[config.mk]
export PLATFORM = asap7
export DESIGN_NAME = clz_normalizer
export DESIGN_NICKNAME = d
export VERILOG_FILES = /design/src/rtl/clz_normalizer.sv
export SDC_FILE = /design/constraint.sdc
export NUM_CORES = 1
export LEC_CHECK = 0
export BUFFER_PORTS_ARGS = -buffer_cell BUFx3_ASAP7_75t_R
export CAP_MARGIN = 10
export CORE_MARGIN = 1.5
export CORE_UTILIZATION = 25
export CORNER = TC
export DETAILED_ROUTE_END_ITERATION = 6
export GPL_TIMING_DRIVEN = 0
export PLACE_DENSITY = 0.49
export RECOVER_POWER = 100
export SETUP_SLACK_MARGIN = 15.0
export SYNTH_ARGS = -nofsm -noshare
export SYNTH_HDL_FRONTEND = slang
export SYNTH_SLANG_ARGS = --single-unit
[constraint.sdc]
# times in ps, capacitances in fF
create_clock -name clk -period 560 [get_ports clk]
set_input_delay 84 -clock clk [delete_from_list [all_inputs] [get_ports clk]]
set_output_delay 84 -clock clk [all_outputs]
set_load 1 [all_outputs]
[src/rtl/clz_normalizer.sv]
// Count-leading-zeros/ones and normalize unit: a fixed 5-step binary search
// (K = 16, 8, 4, 2, 1) with a start/valid handshake and 5-cycle latency.
module clz_normalizer (
  input  logic        clk,
  input  logic        rst_n,
  input  logic        start,
  input  logic        op,
  input  logic [31:0] a,
  output logic        busy,
  output logic        valid,
  output logic [5:0]  count,
  output logic [31:0] norm
);

  typedef enum logic [1:0] {
    ST_IDLE = 2'd0,
    ST_RUN  = 2'd1,
    ST_DONE = 2'd2
  } state_t;

  state_t      state_q, state_d;
  logic [31:0] w_q, w_d;
  logic [31:0] s_q, s_d;
  logic [5:0]  cnt_q, cnt_d;
  logic [2:0]  stage_q, stage_d;
  logic [5:0]  count_q, count_d;
  logic [31:0] norm_q, norm_d;

  logic [5:0]  step_amt_s;
  logic        top_zero_s;
  logic [31:0] w_step_s;
  logic [31:0] s_step_s;
  logic [5:0]  cnt_step_s;

  // Shift amount and top-K test for the current search stage.
  always_comb begin
    step_amt_s = 6'd1;
    case (stage_q)
      3'd0:    step_amt_s = 6'd16;
      3'd1:    step_amt_s = 6'd8;
      3'd2:    step_amt_s = 6'd4;
      3'd3:    step_amt_s = 6'd2;
      default: step_amt_s = 6'd1;
    endcase
    top_zero_s = ((w_q >> (6'd32 - step_amt_s)) == 32'd0);
    if (top_zero_s) begin
      w_step_s   = w_q << step_amt_s;
      s_step_s   = s_q << step_amt_s;
      cnt_step_s = cnt_q + step_amt_s;
    end else begin
      w_step_s   = w_q;
      s_step_s   = s_q;
      cnt_step_s = cnt_q;
    end
  end

  // Next-state logic: accept, search step, and the folded final adjust.
  always_comb begin
    state_d = state_q;
    w_d     = w_q;
    s_d     = s_q;
    cnt_d   = cnt_q;
    stage_d = stage_q;
    count_d = count_q;
    norm_d  = norm_q;
    case (state_q)
      ST_IDLE, ST_DONE: begin
        if (start) begin
          w_d     = op ? ~a : a;
          s_d     = a;
          cnt_d   = 6'd0;
          stage_d = 3'd0;
          state_d = ST_RUN;
        end else begin
          state_d = state_q;
        end
      end
      ST_RUN: begin
        w_d     = w_step_s;
        s_d     = s_step_s;
        cnt_d   = cnt_step_s;
        stage_d = stage_q + 3'd1;
        if (stage_q == 3'd4) begin
          // A still-clear bit 31 means no significant bit existed at all.
          if (!w_step_s[31]) begin
            cnt_d = cnt_step_s + 6'd1;
            s_d   = 32'd0;
          end else begin
            cnt_d = cnt_step_s;
            s_d   = s_step_s;
          end
          count_d = cnt_d;
          norm_d  = s_d;
          state_d = ST_DONE;
        end else begin
          state_d = ST_RUN;
        end
      end
      default: state_d = ST_IDLE;
    endcase
  end

  // State and datapath registers.
  always_ff @(posedge clk or negedge rst_n) begin
    if (!rst_n) begin
      state_q <= ST_IDLE;
      w_q     <= 32'd0;
      s_q     <= 32'd0;
      cnt_q   <= 6'd0;
      stage_q <= 3'd0;
      count_q <= 6'd0;
      norm_q  <= 32'd0;
    end else begin
      state_q <= state_d;
      w_q     <= w_d;
      s_q     <= s_d;
      cnt_q   <= cnt_d;
      stage_q <= stage_d;
      count_q <= count_d;
      norm_q  <= norm_d;
    end
  end

  assign busy  = (state_q == ST_RUN);
  assign valid = (state_q == ST_DONE);
  assign count = count_q;
  assign norm  = norm_q;

endmodule

==> results.ini <==
[timing]
setup_viol = 0
rsz0062_at_grt = no
finalMaxSlewViolations = 0
tightest_slew_ps = 264
max_slew_margin_pct = 17.4
hold_ws_ps = 3.58
period_minus_slack_ps = 541
fin_crit_sh_pct = 96.7
fin_tns_setup_ps = 0
clock-skew-final_ps = 30.9
fmax_ghz = 1.85
finalHoldViolations = 0

[critical_path]
crit_buf_inv = 6
critPathTopFamily = buffers and inverters
cp_slowest_stage_delay_ps = 58
crit_chain = BUFx6f > BUFx2 > BUFx2 > AND3x2 > INVx1 > BUFx3 > BUFx2 > FAx1 > AND3x1 > XOR2x2 > AND5x1 > AO211x2
timing.rr.start = stage_q[0]
start_kind = flop
r2r_slack_ps = 19
rr_worst_depth = 12
critPathMaxFanout = 10
crit_type = reg -> reg
cp-end-kind = flop
required_ps = 632
reg2reg_to = cnt_q[5]
crit_slowest_cell = DFFASRHQNx1
cp_common_cell = BUFx2
cp.arrival_ps = 613

[place]
post_dp_cell_area_um2 = 163
dpl.cell_count = 1497
io_buffers = 74
dpl.hpwl_mm = 4.57
routabilityCongestion = 0.639

[drt]
ant_nets = 0
wl_per_cell_um = 3.84
num_vias = 13500
vias_per_cell = 8.79
wirelength_mm = 5.89
m4_length_um = 768
drt_iter0_markers = 425
drt_first_pass_iters = 4
routed-wl-m3_mm = 2.68
wl_m2_mm = 2.14
drc = 0

[global_routing]
track_usage_pct = 9.44
grt_overflow = 0
use_m4_pct = 4.29
use_m2_pct = 20.7
grt_pass1_vias = 11400
grt_max_degree = 55
m3_usage_pct = 17.9
top_usage_layer = M2
grt_pass1_wl_mm = 8.04

[clock_tree]
cts_root_buf = BUFx8
cts_tree = done
numCtsBuffers = 17
htreeDepth = 4
ctsLongestPathBuffers = 2
path_clk_slew_ps = 14
cts.sinks = 113
clk_latency_ps = 103

[power_and_ir_drop]
p_per_area_mw_per_mm2 = 17200
ir_drop_uv = 3660
leakagePower_uw = 0.120

[die]
initial_core_util_pct = 25.4
core_um2 = 572
placementRows = 88
io_pins = 76
die_area_um2 = 735
die_h_um = 27.1
die_w_um = 27.1

[logic_synthesis]
synth_top_cell_by_area = DFFASRHQNx1
synth.ff_latch_count = 113
avgSynthCellArea_um2 = 0.128
synth.area.top_cells = DFFASRHQNx1 29%, AO21x1 9.4%, OA21x2 5.6%
ys_types = 44
synth-main-ff-cell = DFFASRHQNx1
syn-cell-area_um2 = 145
synth.top_cell.area_share_pct = 29.5
async_flop_share_pct = 100
yosysWarnings = 1
yosysSeqAreaShare_pct = 29.5
synth_cells = 1133

[finish]
antennaDiodeCount = 0
stdcell_area_um2 = 169
num-fill-cells = 2767
area_growth_pct = 16.3
fin_nets = 1384
drive_gt1_share_pct = 38.0
stdcell_count = 1534

[outcome]
status = complete, no violations

[hold_path]
hold_class = in -> async

[job]
drv_cap = 0

registers in the layout (all words and copies together), names as in the netlist:
| register | count |
|---|---|
| norm | 32 |
| w_q | 32 |
| stage_q | 3 |
| cnt_q | 6 |
| count | 6 |
| state_q | 2 |
| s_q | 32 |
power by group:
part           switching (uW)  leakage [uW]  internal [uW]
Sequential                143        0.0189            391
Clock                     138        0.0107            237
Combinational            1110        0.0909            894
final cells by class:
class                           count  area, um2  share of cell area [%]
Multi-Input combinational cell    811       89.5                    52.9
Tap cell                          176       5.13                    3.04
Sequential cell                   113       42.8                    25.3
Tie cell                          113       4.94                    2.92
Clock buffer                       20       5.89                    3.48
Timing Repair Buffer               81       6.43                    3.80
Clock inverter                     12       1.59                   0.940
Inverter                           96       4.23                    2.50
Buffer                            112       8.49                    5.02
cell usage in the layout, fill, tap and decap left out, types with 30 or more instances in the layout:
master	synthesis	final
OR3x1	35	36
AND2x2	54	55
DFFASRHQNx1	113	113
OA211x2	65	65
TIEHIx1	1	113
OA21x2	80	80
AO21x1	157	157
AO32x1	30	30
NOR2x1	36	36
NAND2x1	45	46
BUFx2	93	147
BUFx3	16	43
OAI21x1	32	32
INVx1	93	94
OAI22x1	35	35
synthesized netlist by cell type, types with 2 or more instances:
master       count
AND2x2          54
AND3x1          28
AND4x1          18
AO211x2          3
AO21x1         157
AO221x1         15
AO22x1           4
AO31x2           3
AO32x1          30
AOI211x1        11
AOI21x1         26
AOI221x1        15
AOI22x1         16
BUFx2           93
BUFx3           16
BUFx6f           3
DFFASRHQNx1    113
FAx1             3
INVx1           93
INVx2            3
NAND2x1         45
NAND2x2          2
NOR2x1          36
OA211x2         65
OA21x2          80
OA222x2          3
OA22x2          10
OA31x2           3
OA33x2           3
OAI21x1         32
OAI22x1         35
OR2x2           22
OR3x1           35
OR4x1           10
OR5x1            2
XNOR2x2         11
XOR2x2          28
what timing repair did:
action	in CTS	in global routing
pin swaps	0	2
hold buffers	0	1
setup buffers	0	4
hold endpoints to repair	0	14
resized for setup	1	1
setup endpoints to repair	4	4
kinds of logic (layout without fill, tap and decap cells):
family / count (synthesis) / after routing / share of synthesized area [%]
buffers and inverters: 208 / 321 / 8.85
flip-flops: 113 / 113 / 29.5
XOR/XNOR: 39 / 39 / 4.30
adder cells (fa/ha/maj): 3 / 3 / 0.421
other: 1 / 113 / 0.0301
AND/OR/NAND/NOR: 258 / 258 / 16.1
AO/OA/AOI/OAI: 511 / 511 / 40.8
how the worst max path moves through the flow:
stage | start | end | slack (ps) | depth (start not counted)
after global routing | stage_q[1] | cnt_q[5] | 15 | 12
after detailed placement | stage_q[1] | cnt_q[5] | 7 | 12
final | stage_q[0] | cnt_q[5] | 19 | 12
after floorplan | stage_q[1] | cnt_q[5] | 91 | 12
after global placement | stage_q[1] | cnt_q[5] | 9 | 12
after CTS | stage_q[1] | cnt_q[5] | 21 | 11
worst reg2reg max path, stage by stage, from the launching register on:
cell and delay (ps):
DFFASRHQNx1 58, BUFx6f 26, BUFx2 45, BUFx2 46
AND3x2 55, INVx1 31, BUFx3 39, BUFx2 43
FAx1 30, AND3x1 39, XOR2x2 31, AND5x1 43
AO211x2 26
per-layer routing:
metal / vias up / share of wire, %
M1: 4436 / -
M2: 7541 / 36
M3: 1235 / 45
M4: 254 / 13
M5: 9 / 4.8
M6: 6 / 0.017
M7: - / 0.14
metrics by stage:
step | utilization, % | power (uW) | setup slack, ps
global route | 29.5 | 2990 | 15.1
CTS | 29.8 | 2900 | 21.4
detailed placement | 28.4 | 2520 | 6.78
global placement | 28.3 | 2520 | 8.74
finish | 29.5 | 2910 | 18.7
floorplan | - | 2090 | 90.8
Power figures use the tool's default switching activity.
